### config.mk
export PLATFORM = asap7
export DESIGN_NAME = pc_fetch_ctrl
export DESIGN_NICKNAME = d
export VERILOG_FILES = /design/src/rtl/pc_fetch_ctrl.sv
export SDC_FILE = /design/constraint.sdc
export NUM_CORES = 1
export LEC_CHECK = 0
export ABC_AREA = 1
export BUFFER_PORTS_ARGS = -buffer_cell BUFx2_ASAP7_75t_R
export CORE_MARGIN = 1
export CORE_UTILIZATION = 53
export CORNER = BC
export CTS_CLUSTER_SIZE = 8
export DETAILED_ROUTE_END_ITERATION = 8
export PLACE_DENSITY_LB_ADDON = 0.3
export SYNTH_ARGS = -nofsm -noshare
export SYNTH_HDL_FRONTEND = slang
export SYNTH_SLANG_ARGS = --single-unit
export TNS_END_PERCENT = 50
### constraint.sdc
# times in ps, capacitances in fF
create_clock -name clk -period 200 [get_ports clk]
set_input_delay 40 -clock clk [delete_from_list [all_inputs] [get_ports clk]]
set_output_delay 40 -clock clk [all_outputs]
set_load 1 [all_outputs]
### src/rtl/pc_fetch_ctrl.sv
// pc_fetch_ctrl: instruction fetch controller.
// Holds the PC, issues one instruction-memory read at a time, and hands
// returned words to decode. A one-entry skid buffer absorbs a word that
// returns while decode is stalled. Branch/jump redirects (branch wins)
// flush the fetch stream. A misaligned target raises a one-cycle exception
// pulse and vectors to EXC_VEC instead.
module pc_fetch_ctrl #(
    parameter logic [31:0] RESET_PC = 32'h0000_0000,
    parameter logic [31:0] EXC_VEC  = 32'h0000_0080
) (
    input  logic        clk,
    input  logic        rst_n,
    input  logic        stall,
    input  logic        br_taken,
    input  logic [31:0] br_target,
    input  logic        jmp,
    input  logic [31:0] jmp_target,
    output logic        imem_req,
    output logic [31:0] imem_addr,
    input  logic        imem_ack,
    input  logic [31:0] imem_rdata,
    output logic        if_valid,
    output logic [31:0] if_pc,
    output logic [31:0] if_instr,
    output logic [31:0] if_pc_plus4,
    output logic        misalign_exc
);

    typedef enum logic [1:0] {
        ST_IDLE = 2'd0,
        ST_REQ  = 2'd1,
        ST_HOLD = 2'd2
    } state_t;

    state_t      state_r, state_nxt_s;
    logic [31:0] pc_r, pc_nxt_s;
    logic        imem_req_r;
    logic        pend_valid_r, pend_valid_nxt_s;
    logic [31:0] pend_pc_r, pend_pc_nxt_s;
    logic        skid_valid_r, skid_valid_nxt_s;
    logic [31:0] skid_pc_r, skid_pc_nxt_s;
    logic [31:0] skid_instr_r, skid_instr_nxt_s;
    logic        if_valid_r, if_valid_nxt_s;
    logic [31:0] if_pc_r, if_pc_nxt_s;
    logic [31:0] if_instr_r, if_instr_nxt_s;
    logic [31:0] if_pc_plus4_r, if_pc_plus4_nxt_s;
    logic        misalign_r;

    logic        redir_s;
    logic [31:0] raw_tgt_s;
    logic        misal_s;
    logic [31:0] tgt_s;
    logic [31:0] pc_plus4_s;
    logic [31:0] skid_pc_plus4_s;

    // Resolve the redirect source and replace a misaligned target by the exception vector.
    always_comb begin
        redir_s   = br_taken | jmp;
        raw_tgt_s = br_taken ? br_target : jmp_target;
        misal_s   = redir_s & (raw_tgt_s[1:0] != 2'b00);
        if (misal_s) begin
            tgt_s = EXC_VEC;
        end else begin
            tgt_s = raw_tgt_s;
        end
    end

    // Sequential address arithmetic wraps modulo 2^32 (carry dropped by the width).
    assign pc_plus4_s      = pc_r + 32'd4;
    assign skid_pc_plus4_s = skid_pc_r + 32'd4;

    // Next-state, PC, pending-redirect, skid and decode-bundle computation.
    always_comb begin
        state_nxt_s       = state_r;
        pc_nxt_s          = pc_r;
        pend_valid_nxt_s  = pend_valid_r;
        pend_pc_nxt_s     = pend_pc_r;
        skid_valid_nxt_s  = skid_valid_r;
        skid_pc_nxt_s     = skid_pc_r;
        skid_instr_nxt_s  = skid_instr_r;
        if_valid_nxt_s    = if_valid_r;
        if_pc_nxt_s       = if_pc_r;
        if_instr_nxt_s    = if_instr_r;
        if_pc_plus4_nxt_s = if_pc_plus4_r;

        case (state_r)
            ST_IDLE: begin
                state_nxt_s = ST_REQ;
                if (redir_s) begin
                    pc_nxt_s       = tgt_s;
                    if_valid_nxt_s = 1'b0;
                end else begin
                    pc_nxt_s = pc_r;
                end
            end

            ST_REQ: begin
                if (imem_ack) begin
                    if (redir_s) begin
                        // Same-cycle redirect: drop the returned word, newest target wins.
                        pc_nxt_s         = tgt_s;
                        pend_valid_nxt_s = 1'b0;
                        if_valid_nxt_s   = 1'b0;
                    end else if (pend_valid_r) begin
                        // Word belongs to the wrong path; retire it and follow the pending target.
                        pc_nxt_s         = pend_pc_r;
                        pend_valid_nxt_s = 1'b0;
                        if (!stall) begin
                            if_valid_nxt_s = 1'b0;
                        end else begin
                            if_valid_nxt_s = if_valid_r;
                        end
                    end else if (stall) begin
                        skid_valid_nxt_s = 1'b1;
                        skid_pc_nxt_s    = pc_r;
                        skid_instr_nxt_s = imem_rdata;
                        pc_nxt_s         = pc_plus4_s;
                        state_nxt_s      = ST_HOLD;
                    end else begin
                        if_valid_nxt_s    = 1'b1;
                        if_pc_nxt_s       = pc_r;
                        if_instr_nxt_s    = imem_rdata;
                        if_pc_plus4_nxt_s = pc_plus4_s;
                        pc_nxt_s          = pc_plus4_s;
                    end
                end else begin
                    if (redir_s) begin
                        // Request still in flight: keep the address, remember where to go.
                        pend_valid_nxt_s = 1'b1;
                        pend_pc_nxt_s    = tgt_s;
                        if_valid_nxt_s   = 1'b0;
                    end else if (!stall) begin
                        if_valid_nxt_s = 1'b0;
                    end else begin
                        if_valid_nxt_s = if_valid_r;
                    end
                end
            end

            ST_HOLD: begin
                if (redir_s) begin
                    pc_nxt_s         = tgt_s;
                    pend_valid_nxt_s = 1'b0;
                    skid_valid_nxt_s = 1'b0;
                    if_valid_nxt_s   = 1'b0;
                    state_nxt_s      = ST_REQ;
                end else if (!stall) begin
                    if_valid_nxt_s    = skid_valid_r;
                    if_pc_nxt_s       = skid_pc_r;
                    if_instr_nxt_s    = skid_instr_r;
                    if_pc_plus4_nxt_s = skid_pc_plus4_s;
                    skid_valid_nxt_s  = 1'b0;
                    state_nxt_s       = ST_REQ;
                end else begin
                    state_nxt_s = ST_HOLD;
                end
            end

            default: begin
                state_nxt_s = ST_IDLE;
            end
        endcase
    end

    // FSM state register.
    always_ff @(posedge clk or negedge rst_n) begin
        if (!rst_n) begin
            state_r <= ST_IDLE;
        end else begin
            state_r <= state_nxt_s;
        end
    end

    // PC, pending redirect, skid buffer and registered outputs.
    always_ff @(posedge clk or negedge rst_n) begin
        if (!rst_n) begin
            pc_r          <= RESET_PC;
            imem_req_r    <= 1'b0;
            pend_valid_r  <= 1'b0;
            pend_pc_r     <= 32'h0000_0000;
            skid_valid_r  <= 1'b0;
            skid_pc_r     <= 32'h0000_0000;
            skid_instr_r  <= 32'h0000_0000;
            if_valid_r    <= 1'b0;
            if_pc_r       <= 32'h0000_0000;
            if_instr_r    <= 32'h0000_0000;
            if_pc_plus4_r <= 32'h0000_0000;
            misalign_r    <= 1'b0;
        end else begin
            pc_r          <= pc_nxt_s;
            imem_req_r    <= (state_nxt_s == ST_REQ);
            pend_valid_r  <= pend_valid_nxt_s;
            pend_pc_r     <= pend_pc_nxt_s;
            skid_valid_r  <= skid_valid_nxt_s;
            skid_pc_r     <= skid_pc_nxt_s;
            skid_instr_r  <= skid_instr_nxt_s;
            if_valid_r    <= if_valid_nxt_s;
            if_pc_r       <= if_pc_nxt_s;
            if_instr_r    <= if_instr_nxt_s;
            if_pc_plus4_r <= if_pc_plus4_nxt_s;
            misalign_r    <= misal_s;
        end
    end

    assign imem_req     = imem_req_r;
    assign imem_addr    = pc_r;
    assign if_valid     = if_valid_r;
    assign if_pc        = if_pc_r;
    assign if_instr     = if_instr_r;
    assign if_pc_plus4  = if_pc_plus4_r;
    assign misalign_exc = misalign_r;

endmodule

==> out/results.ini, run 1 <==
[drt]
finalWirelength_um = 5060
drt-wirelength-per-cell_um = 2.09
detailedRoute.firstIterationViolations = 408
routed-wl-m3_um = 2490
route.detailed.drc = 0
post_drt_via_cell_ratio = 6.80
iteration_count_of_the_initial_detailed_routing_pass = 4
ant_nets = 0
drt-m2-wl_um = 1760
m4WireLength_um = 662
vias = 16500

[clock_network]
cts_buffers = 34
cts_tree = built
clock-sinks = 228
path_clk_slew_ps = 10
cts-root-buf = BUFx4_ASAP7_75t_R
h-tree-depth = 2
cts.path.max_buffers = 3
insertion_delay_ps = 70

[yosys]
synth.top_cell.area_share_pct = 41.8
synth.avg_cell_area_sq_um = 0.130
ys_seq_elements = 228
postSynth.topFlopCell = DFFASRHQNx1_ASAP7_75t_R
yosys-top-cells-area = DFFASRHQNx1_ASAP7_75t_R 42%, AO21x1_ASAP7_75t_R 13%, NOR2x1_ASAP7_75t_R 8.8%
seq_area_frac_synth_pct = 41.8
synthCells = 1595
netlist.top_cell.by_area = DFFASRHQNx1_ASAP7_75t_R
yosys_warnings = 1
ys_types = 35
synth_area_sq_um = 207
ys_async_sr_fraction_pct = 100

[placement]
pre_cts_slack_ps = -1.79
buffer_ports.inserted = 232
dpl.hpwl_um = 3720
place.gp.congestion = 0.583

[sta]
timing.final.hold_violations = 0
fmax_ghz = 4.73
period_needed_ps = 211
setup_slack_ps = -11.4
unrepaired_setup_endpoints_after_global_routing = yes
timing.slew.headroom_pct = 67.6
fin_setup_tns_ps = -489
timing_max_transition_violations_final = 0
worst-slew-pin-transition_ps = 104
worst_clock_skew_ps = 3.96
timing.final.setup_violations = 83
layout_worst_path_cycle_share_pct = 106

[grt]
grt_max_degree = 43
grt-ovfl-total = 0
first_global_vias = 14800
grt_usage_pct = 12.2
grt_first_pass_wirelength_um = 7580

[setup_path]
setup.worst_path.class = register to register
crit_path_start_kind = register
cp-end-kind = register
worst_ep_arrival_time_ps = 265
critPathRequiredTime_ps = 253
timing.critical_path.fanout_max = 9

[pwr]
pwr_density_cell_mw_per_mm2 = 23700
power_leakage_nw = 153
vdd_drop_max_uv = 7130

[die]
design.core.area_sq_um = 383
die_area_sq_um = 473
initial_utilization_pct = 54.0
die_y_um = 21.7
dieWidth_um = 21.7
num_rows = 72
design.portCount = 233

[status]
status = finished, violations left
violated_checks = negative setup slack

[layout]
nFillCells = 1981
final_layout_size_suffix_gt1_share_pct = 37.1
area.growth.synth_to_final_pct = 29.8
final_nets = 2380
antenna-diode-count = 0

[run]
drv_cap = 0

[hold_path]
hp-class = input pin to register

## critical path, cell delays in order, from the launching register on
cell	delay [ps]
DFFASRHQNx1_ASAP7_75t_R	56
NOR2x2_ASAP7_75t_R	16
NAND2x2_ASAP7_75t_R	11
NAND2x2_ASAP7_75t_R	13
NAND3x2_ASAP7_75t_R	12
BUFx6f_ASAP7_75t_R	19
INVx6_ASAP7_75t_R	10
BUFx6f_ASAP7_75t_R	16
OA21x2_ASAP7_75t_R	18
NAND2x1_ASAP7_75t_R	9
OAI21x1_ASAP7_75t_R	10
## synthesized netlist by cell type (10+ instances only)
library cell and instances:
AO21x1_ASAP7_75t_R 298, DFFASRHQNx1_ASAP7_75t_R 228, NOR2x1_ASAP7_75t_R 207, INVx1_ASAP7_75t_R 200, NAND2x1_ASAP7_75t_R 153, AND2x2_ASAP7_75t_R 120
BUFx2_ASAP7_75t_R 58, AOI21x1_ASAP7_75t_R 56, OA21x2_ASAP7_75t_R 46, AND3x1_ASAP7_75t_R 36, OAI21x1_ASAP7_75t_R 33, XOR2x2_ASAP7_75t_R 32
BUFx3_ASAP7_75t_R 26, AOI22x1_ASAP7_75t_R 12, BUFx6f_ASAP7_75t_R 11, NAND2x2_ASAP7_75t_R 11, AO21x2_ASAP7_75t_R 10
## layout by cell type, fill, tap and decap left out, drive strengths merged
| cell type | synthesis | routed |
|---|---|---|
| OR2 | 1 | 1 |
| XOR2 | 34 | 34 |
| TIEHI | 1 | 228 |
| INV | 209 | 210 |
| AND4 | 3 | 3 |
| AOI22 | 12 | 12 |
| AND3 | 36 | 36 |
| DFFASRHQN | 228 | 228 |
| OA21 | 46 | 46 |
| AOI21 | 56 | 56 |
| NOR2 | 216 | 216 |
| OAI22 | 9 | 9 |
| OA22 | 2 | 2 |
| NAND2 | 164 | 164 |
| OAI21 | 33 | 33 |
| AND2 | 123 | 123 |
| AO21 | 308 | 308 |
| NOR3 | 3 | 3 |
| AO32 | 5 | 5 |
| NAND3 | 7 | 7 |
| AO22 | 1 | 1 |
| BUF | 98 | 555 |
## flip-flops by register name, summed over array words and instances, names as in the netlist
register / count
if_instr: 32
if_pc: 32
if_pc_plus4: 30
if_valid: 1
imem_addr: 32
misalign_exc: 1
pend_pc_r: 32
pend_valid_r: 1
skid_instr_r: 32
skid_pc_r: 32
skid_valid_r: 1
state_r: 2
## stage by stage
step / instances / util (%) / total power [mW] / hold WS, ps / instance area (sq um)
finish: 2424 / 70.0 / 6.36 / 3.07 / 268
global route: 2424 / 70.0 / 6.55 / 0.873 / 268
CTS: 2373 / 67.4 / 6.24 / 0.214 / 258
detailed placement: 2232 / 63.5 / 4.76 / 38.6 / 243
global placement: 2232 / 63.5 / 4.72 / 37.9 / 243
floorplan: 1822 / - / 4.06 / 23.1 / 217
## cell type report
type	instances	area (sq um)	area share (%)
tap	144	4.20	1.56
inverter	209	10.1	3.76
multi-input combinational	1059	104	38.7
tie	228	9.97	3.72
clock buffer	37	6.11	2.28
timing repair buffer	518	47.5	17.7
sequential	228	86.4	32.2
clock inverter	1	0.0729	0.0272
## routing by layer
| metal | part of all wire, % | GRT usage (%) |
|---|---|---|
| M7 | 0 | 0 |
| M2 | 35 | 29.4 |
| M4 | 13 | 3.06 |
| M6 | 0 | 0 |
| M5 | 2.9 | 2.77 |
| M3 | 49 | 24.5 |
## worst paths after layout
path / depth (start not counted) / end / slack, ps / startpoint
hold / removal: 4 / pend_pc_r[7] / 3 / jmp_target[7]
max in group asynchronous: 3 / imem_addr[12] / 151 / rst_n
hold reg to reg: 1 / if_pc_plus4[5] / 39 / if_pc_plus4[5]
setup reg to reg: 10 / if_pc_plus4[23] / -11 / state_r[0]
min in group asynchronous: 3 / imem_addr[27] / 10 / rst_n
setup / recovery: 10 / if_pc_plus4[23] / -11 / state_r[0]
## what timing repair did
action	CTS	global route
cloned	0	14
gates resized for setup	45	120
pin swaps	2	29
hold endpoints to repair	97	0
endpoints found under the setup margin	78	162
hold buffers	67	0
setup buffers	37	37
## cell families (layout without fill, tap and decap cells)
group / count (synthesis) / count (layout) / synth area share [%]
buffers and inverters: 307 / 765 / 8.60
other: 1 / 228 / 0.0212
AND/OR/NAND/NOR: 553 / 553 / 24.6
AO/OA/AOI/OAI: 472 / 472 / 22.4
flip-flops: 228 / 228 / 41.8
XOR/XNOR: 34 / 34 / 2.65
## power by group
group          leakage [nW]  total (mW)  internal (mW)  switching, mW
Combinational           122        2.60           1.35           1.24
Sequential             25.9        2.39           2.08          0.308
Clock                  5.30        1.38          0.779          0.596
Total                   153        6.36           4.21           2.15
Note: power is estimated with default switching activity, not from simulation.
==> inputs of run 2 (changes only) <==
Settings changed: CELL_PAD_IN_SITES_DETAIL_PLACEMENT set to 1, CELL_PAD_IN_SITES_GLOBAL_PLACEMENT set to 1, CORE_UTILIZATION 53 to 42, TNS_END_PERCENT 50 to unset.
==> out/results.ini, run 2 (synthesis results as in run 1) <==
[placement]
buffer_ports.inserted = 232
dpl.hpwl_um = 4050
pre_cts_slack_ps = -3.14
place.gp.congestion = 0.581
placed_cells_incl_taps = 2239

[die]
initial_utilization_pct = 42.7
dieWidth_um = 24.2
design.core.area_sq_um = 484
design.portCount = 233
die_area_sq_um = 585
die_y_um = 24.2
num_rows = 81

[setup_path]
critical_path.cell_chain = INVx2 > NOR2x2 > NAND2x2 > NAND2x2 > NAND3x2 > BUFx3 > BUFx12f > AND2x2 > AO21x1
crit_path_start_kind = register
rr_worst_depth = 9
crit_path_max_incr_delay_ps = 42
crit_path_buf_inv_count = 3
setup.worst_path.class = register to register
critPathRequiredTime_ps = 251
cp_slowest_cell = DFFASRHQNx1_ASAP7_75t_R
crit_top_cell = NAND2x2_ASAP7_75t_R
timing.critical_path.fanout_max = 28
critPathTopFamily = simple AND/OR/NAND/NOR gates
cp-end-kind = register
worst_ep_arrival_time_ps = 260
cp_depth = 9

[sta]
timing.final.hold_violations = 0
layout_worst_path_cycle_share_pct = 105
fmax_ghz = 4.78
worst_clock_skew_ps = 5.97
timing.hold.ws_ps = 2.97
timing.final.setup_violations = 110
fin_setup_tns_ps = -467
worst-slew-pin-transition_ps = 89.6
timing_max_transition_violations_final = 0
timing.slew.headroom_pct = 72.0
setup_slack_ps = -9.36
unrepaired_setup_endpoints_after_global_routing = yes
period_needed_ps = 209

[drt]
finalWirelength_um = 5880
route.detailed.drc = 0
drt-wirelength-per-cell_um = 2.40
ant_nets = 0
detailedRoute.firstIterationViolations = 309
iteration_count_of_the_initial_detailed_routing_pass = 3
post_drt_via_cell_ratio = 6.77
vias = 16600

[layout]
final_nets = 2389
final_layout_size_suffix_gt1_share_pct = 37.6
final_common_cell = AO21x1_ASAP7_75t_R
layoutNonFillerInstCount = 2451
antenna-diode-count = 0
utilization_pct = 56.7
layout_common_cells = 298 x AO21x1_ASAP7_75t_R, 282 x BUFx2_ASAP7_75t_R, 228 x DFFASRHQNx1_ASAP7_75t_R, 228 x TIEHIx1_ASAP7_75t_R, 197 x NOR2x1_ASAP7_75t_R
area.growth.synth_to_final_pct = 32.8

[status]
violated_checks = negative setup slack
status = finished, violations left

[hold_path]
hp-class = input pin to async pin

[clock_network]
cts_tree = built
cts-root-buf = BUFx8_ASAP7_75t_R
cts_buffers = 34
insertion_delay_ps = 69
path_clk_slew_ps = 8
h-tree-depth = 2
cts.path.max_buffers = 3
clock-sinks = 228

[run]
drv_cap = 0

[pwr]
power_leakage_nw = 157
pwr_density_cell_mw_per_mm2 = 26900
pwr-share-seq_pct = 32.5
combinational_power_share_pct = 36.9
vdd_drop_max_uv = 9110
p_switching_mw = 2.42
power.share.clock_pct = 30.7
intPower_mw = 4.95
power.switching_fraction_pct = 32.8

[grt]
grt_max_degree = 57
first_global_vias = 15400
grt_first_pass_wirelength_um = 8500
grt_usage_pct = 11.3
grt-ovfl-total = 0

run 2: through the flow:
step | power (mW) | cell area [sq um]
detailed placement | 4.79 | 243
CTS | 7.22 | 265
global route | 7.61 | 275
finish | 7.38 | 275
global placement | 4.75 | 243
floorplan | 4.06 | 217
run 2: path summary, 6_finish.rpt:
kind	from	slack, ps	endpoint
min in group clk	jmp_target[7]	5	pend_pc_r[7]
worst min-delay path	rst_n	3	pend_pc_r[27]
worst max-delay path	state_r[1]	-9	if_instr[26]
worst min register to register	if_pc_plus4[5]	39	if_pc_plus4[5]
max in group asynchronous	rst_n	149	if_instr[15]
worst max register to register	state_r[1]	-9	if_instr[26]
run 2: area by class of cell:
cell class | count | area (sq um)
tie | 228 | 9.97
inverter | 209 | 10.2
fill | 3494 | 210
clock buffer | 34 | 10.2
clock inverter | 4 | 0.744
tap | 162 | 4.72
multi-input combinational | 1061 | 105
timing repair buffer | 525 | 47.6
sequential | 228 | 86.4
run 2: layer usage:
| metal | track usage, % | part of all wire, % | vias to the layer above | wire length (um) |
|---|---|---|---|---|
| M7 | 0 | 0 | - | 0 |
| M6 | 0 | 0 | 0 | 0 |
| M5 | 2.36 | 2.9 | 0 | 168 |
| M4 | 3.12 | 11 | 155 | 664 |
| M3 | 23.0 | 49 | 1044 | 2910 |
| M2 | 27.1 | 36 | 9208 | 2140 |
| M1 | - | - | 6188 | - |
run 2: what timing repair did:
item | 4_1_cts | 5_1_grt
resized for setup | 62 | 103
gates cloned | 1 | 15
pin swaps | 21 | 33
setup buffers | 47 | 46
hold buffers | 67 | 0
setup endpoints to repair | 105 | 173
endpoints found under the hold margin | 87 | 0
run 2: power by group through the flow:
stage | logic [mW] | clock network (mW) | registers [mW]
floorplan | 1.65 | 0 | 2.41
global placement | 2.33 | 0 | 2.42
detailed placement | 2.36 | 0 | 2.43
CTS | 2.55 | 2.28 | 2.39
global route | 2.84 | 2.35 | 2.42
finish | 2.72 | 2.26 | 2.40
run 2: tightest hold or removal path: cells and delay by family:
family / cells / cell delay [ps]
buf+inv: 3 / 50
==> inputs of run 3 (changes only) <==
Settings changed: CAP_MARGIN set to 0, RECOVER_POWER set to 25.
==> out/results.ini, run 3 (synthesis results as in run 1) <==
[pwr]
p_switching_mw = 2.42
power.switching_fraction_pct = 32.8
power.share.clock_pct = 30.7
pwr-share-seq_pct = 32.5
combinational_power_share_pct = 36.8
pwr_density_cell_mw_per_mm2 = 26900
power_leakage_nw = 156
intPower_mw = 4.95
vdd_drop_max_uv = 9100

[layout]
utilization_pct = 56.6
area.growth.synth_to_final_pct = 32.5
post-route-cell-area_sq_um = 274
final_nets = 2389
antenna-diode-count = 0
layoutNonFillerInstCount = 2451
nFillCells = 3501
final_common_cell = AO21x1_ASAP7_75t_R
layout_common_cells = 298 x AO21x1_ASAP7_75t_R, 291 x BUFx2_ASAP7_75t_R, 228 x DFFASRHQNx1_ASAP7_75t_R, 228 x TIEHIx1_ASAP7_75t_R, 197 x NOR2x1_ASAP7_75t_R
final_layout_size_suffix_gt1_share_pct = 37.6

[placement]
detailed_place.area_sq_um = 243
pre_cts_slack_ps = -3.14
place.gp.congestion = 0.581
buffer_ports.inserted = 232
placed_cells_incl_taps = 2239
dpl.hpwl_um = 4050

[grt]
grt-ovfl-total = 0
grt_usage_pct = 11.3
grt_first_pass_wirelength_um = 8500
first_global_vias = 15400
grt_max_degree = 57

[clock_network]
clock-sinks = 228
cts_tree = built
cts-root-buf = BUFx8_ASAP7_75t_R
path_clk_slew_ps = 8
cts.path.max_buffers = 3
insertion_delay_ps = 69
cts_buffers = 34
h-tree-depth = 2

[sta]
worst-slew-pin-transition_ps = 146
timing_max_transition_violations_final = 0
timing.final.setup_violations = 113
fmax_ghz = 4.75
timing.final.hold_violations = 0
layout_worst_path_cycle_share_pct = 105
setup_slack_ps = -10.5
timing.slew.headroom_pct = 54.5
unrepaired_setup_endpoints_after_global_routing = yes
period_needed_ps = 211
worst_clock_skew_ps = 6.05

[drt]
post_drt_via_cell_ratio = 6.78
routed-wl-m3_um = 2910
iteration_count_of_the_initial_detailed_routing_pass = 4
detailedRoute.firstIterationViolations = 317
finalWirelength_um = 5880
top_layer_used = M5
m4WireLength_um = 650
vias = 16600
drt-m2-wl_um = 2160
ant_nets = 0
route.detailed.drc = 0
drt-wirelength-per-cell_um = 2.40

[die]
design.portCount = 233
die_y_um = 24.2
dieWidth_um = 24.2
design.core.area_sq_um = 484
die_area_sq_um = 585
num_rows = 81
initial_utilization_pct = 42.7

[setup_path]
cp-end-kind = register
critPathRequiredTime_ps = 251
setup.worst_path.class = register to register
crit_path_start_kind = register
worst_ep_arrival_time_ps = 261
timing.critical_path.fanout_max = 28
r2r_slack_ps = -11
rr_worst_depth = 9

[hold_path]
hp-class = input pin to register
holdPathStages = 4

[run]
drv_cap = 0

[status]
status = finished, violations left
violated_checks = negative setup slack

## run 3: cell types whose count changed in the layout (fill, tap and decap cells not counted)
cell and change:
BUFx6f_ASAP7_75t_R -3, BUFx3_ASAP7_75t_R -4, BUFx2_ASAP7_75t_R +9, BUFx24_ASAP7_75t_R -1, BUFx5_ASAP7_75t_R -1
## run 3: area by class of cell
type	instances	area, sq um	share of cell area, %
clock buffer	34	10.2	3.72
clock inverter	4	0.744	0.272
inverter	209	10.2	3.71
sequential	228	86.4	31.6
timing repair buffer	525	47.0	17.1
multi-input combinational	1061	105	38.2
tie	228	9.97	3.64
tap	162	4.72	1.72
## run 3: worst paths after layout
check                                 endpoint           start
max in group asynchronous         if_instr[16]           rst_n
worst min register to register  if_pc_plus4[5]  if_pc_plus4[5]
worst max register to register    if_instr[26]      state_r[1]
worst max-delay path              if_instr[26]      state_r[1]
min in group asynchronous        imem_addr[25]           rst_n
worst min-delay path              pend_pc_r[7]   jmp_target[7]
## run 3: layer usage
metal  vias up  GRT usage, %
M7           -             0
M6           0             0
M4         156          3.12
M5           0          2.36
M2        9250          27.1
M3        1014          23.0
M1        6188             -
## run 3: what timing repair did
action                                  4_1_cts  5_1_grt
gates resized for setup                      62      103
pin swaps                                    21       33
hold endpoints to repair                     87        0
gates cloned                                  1       15
endpoints found under the setup margin      105      173
setup buffers                                47       46
hold buffers                                 67        0
## run 3: metrics by stage
stage                     total power, mW  hold slack, ps  setup TNS, ps
after floorplan                      4.06            23.1          -1.88
after global placement               4.75            38.2          -2.11
after detailed placement             4.79            38.6          -44.6
after CTS                            7.22           0.866          -35.9
after global routing                 7.60            3.17          -1320
final                                7.37            5.29           -501
## run 3: critical path, cell delays in order, from the launching register on
cell                     delay [ps]
DFFASRHQNx1_ASAP7_75t_R          42
INVx2_ASAP7_75t_R                17
NOR2x2_ASAP7_75t_R               14
NAND2x2_ASAP7_75t_R              14
NAND2x2_ASAP7_75t_R              10
NAND3x2_ASAP7_75t_R              21
BUFx3_ASAP7_75t_R                21
BUFx12f_ASAP7_75t_R              17
AND2x2_ASAP7_75t_R               17
AO21x1_ASAP7_75t_R               11
## run 3: power by group through the flow
| stage | registers [mW] | logic [mW] | clock network, mW |
|---|---|---|---|
| floorplan | 2.41 | 1.65 | 0 |
| global placement | 2.42 | 2.33 | 0 |
| detailed placement | 2.43 | 2.36 | 0 |
| CTS | 2.39 | 2.55 | 2.28 |
| global route | 2.42 | 2.84 | 2.35 |
| finish | 2.40 | 2.71 | 2.26 |
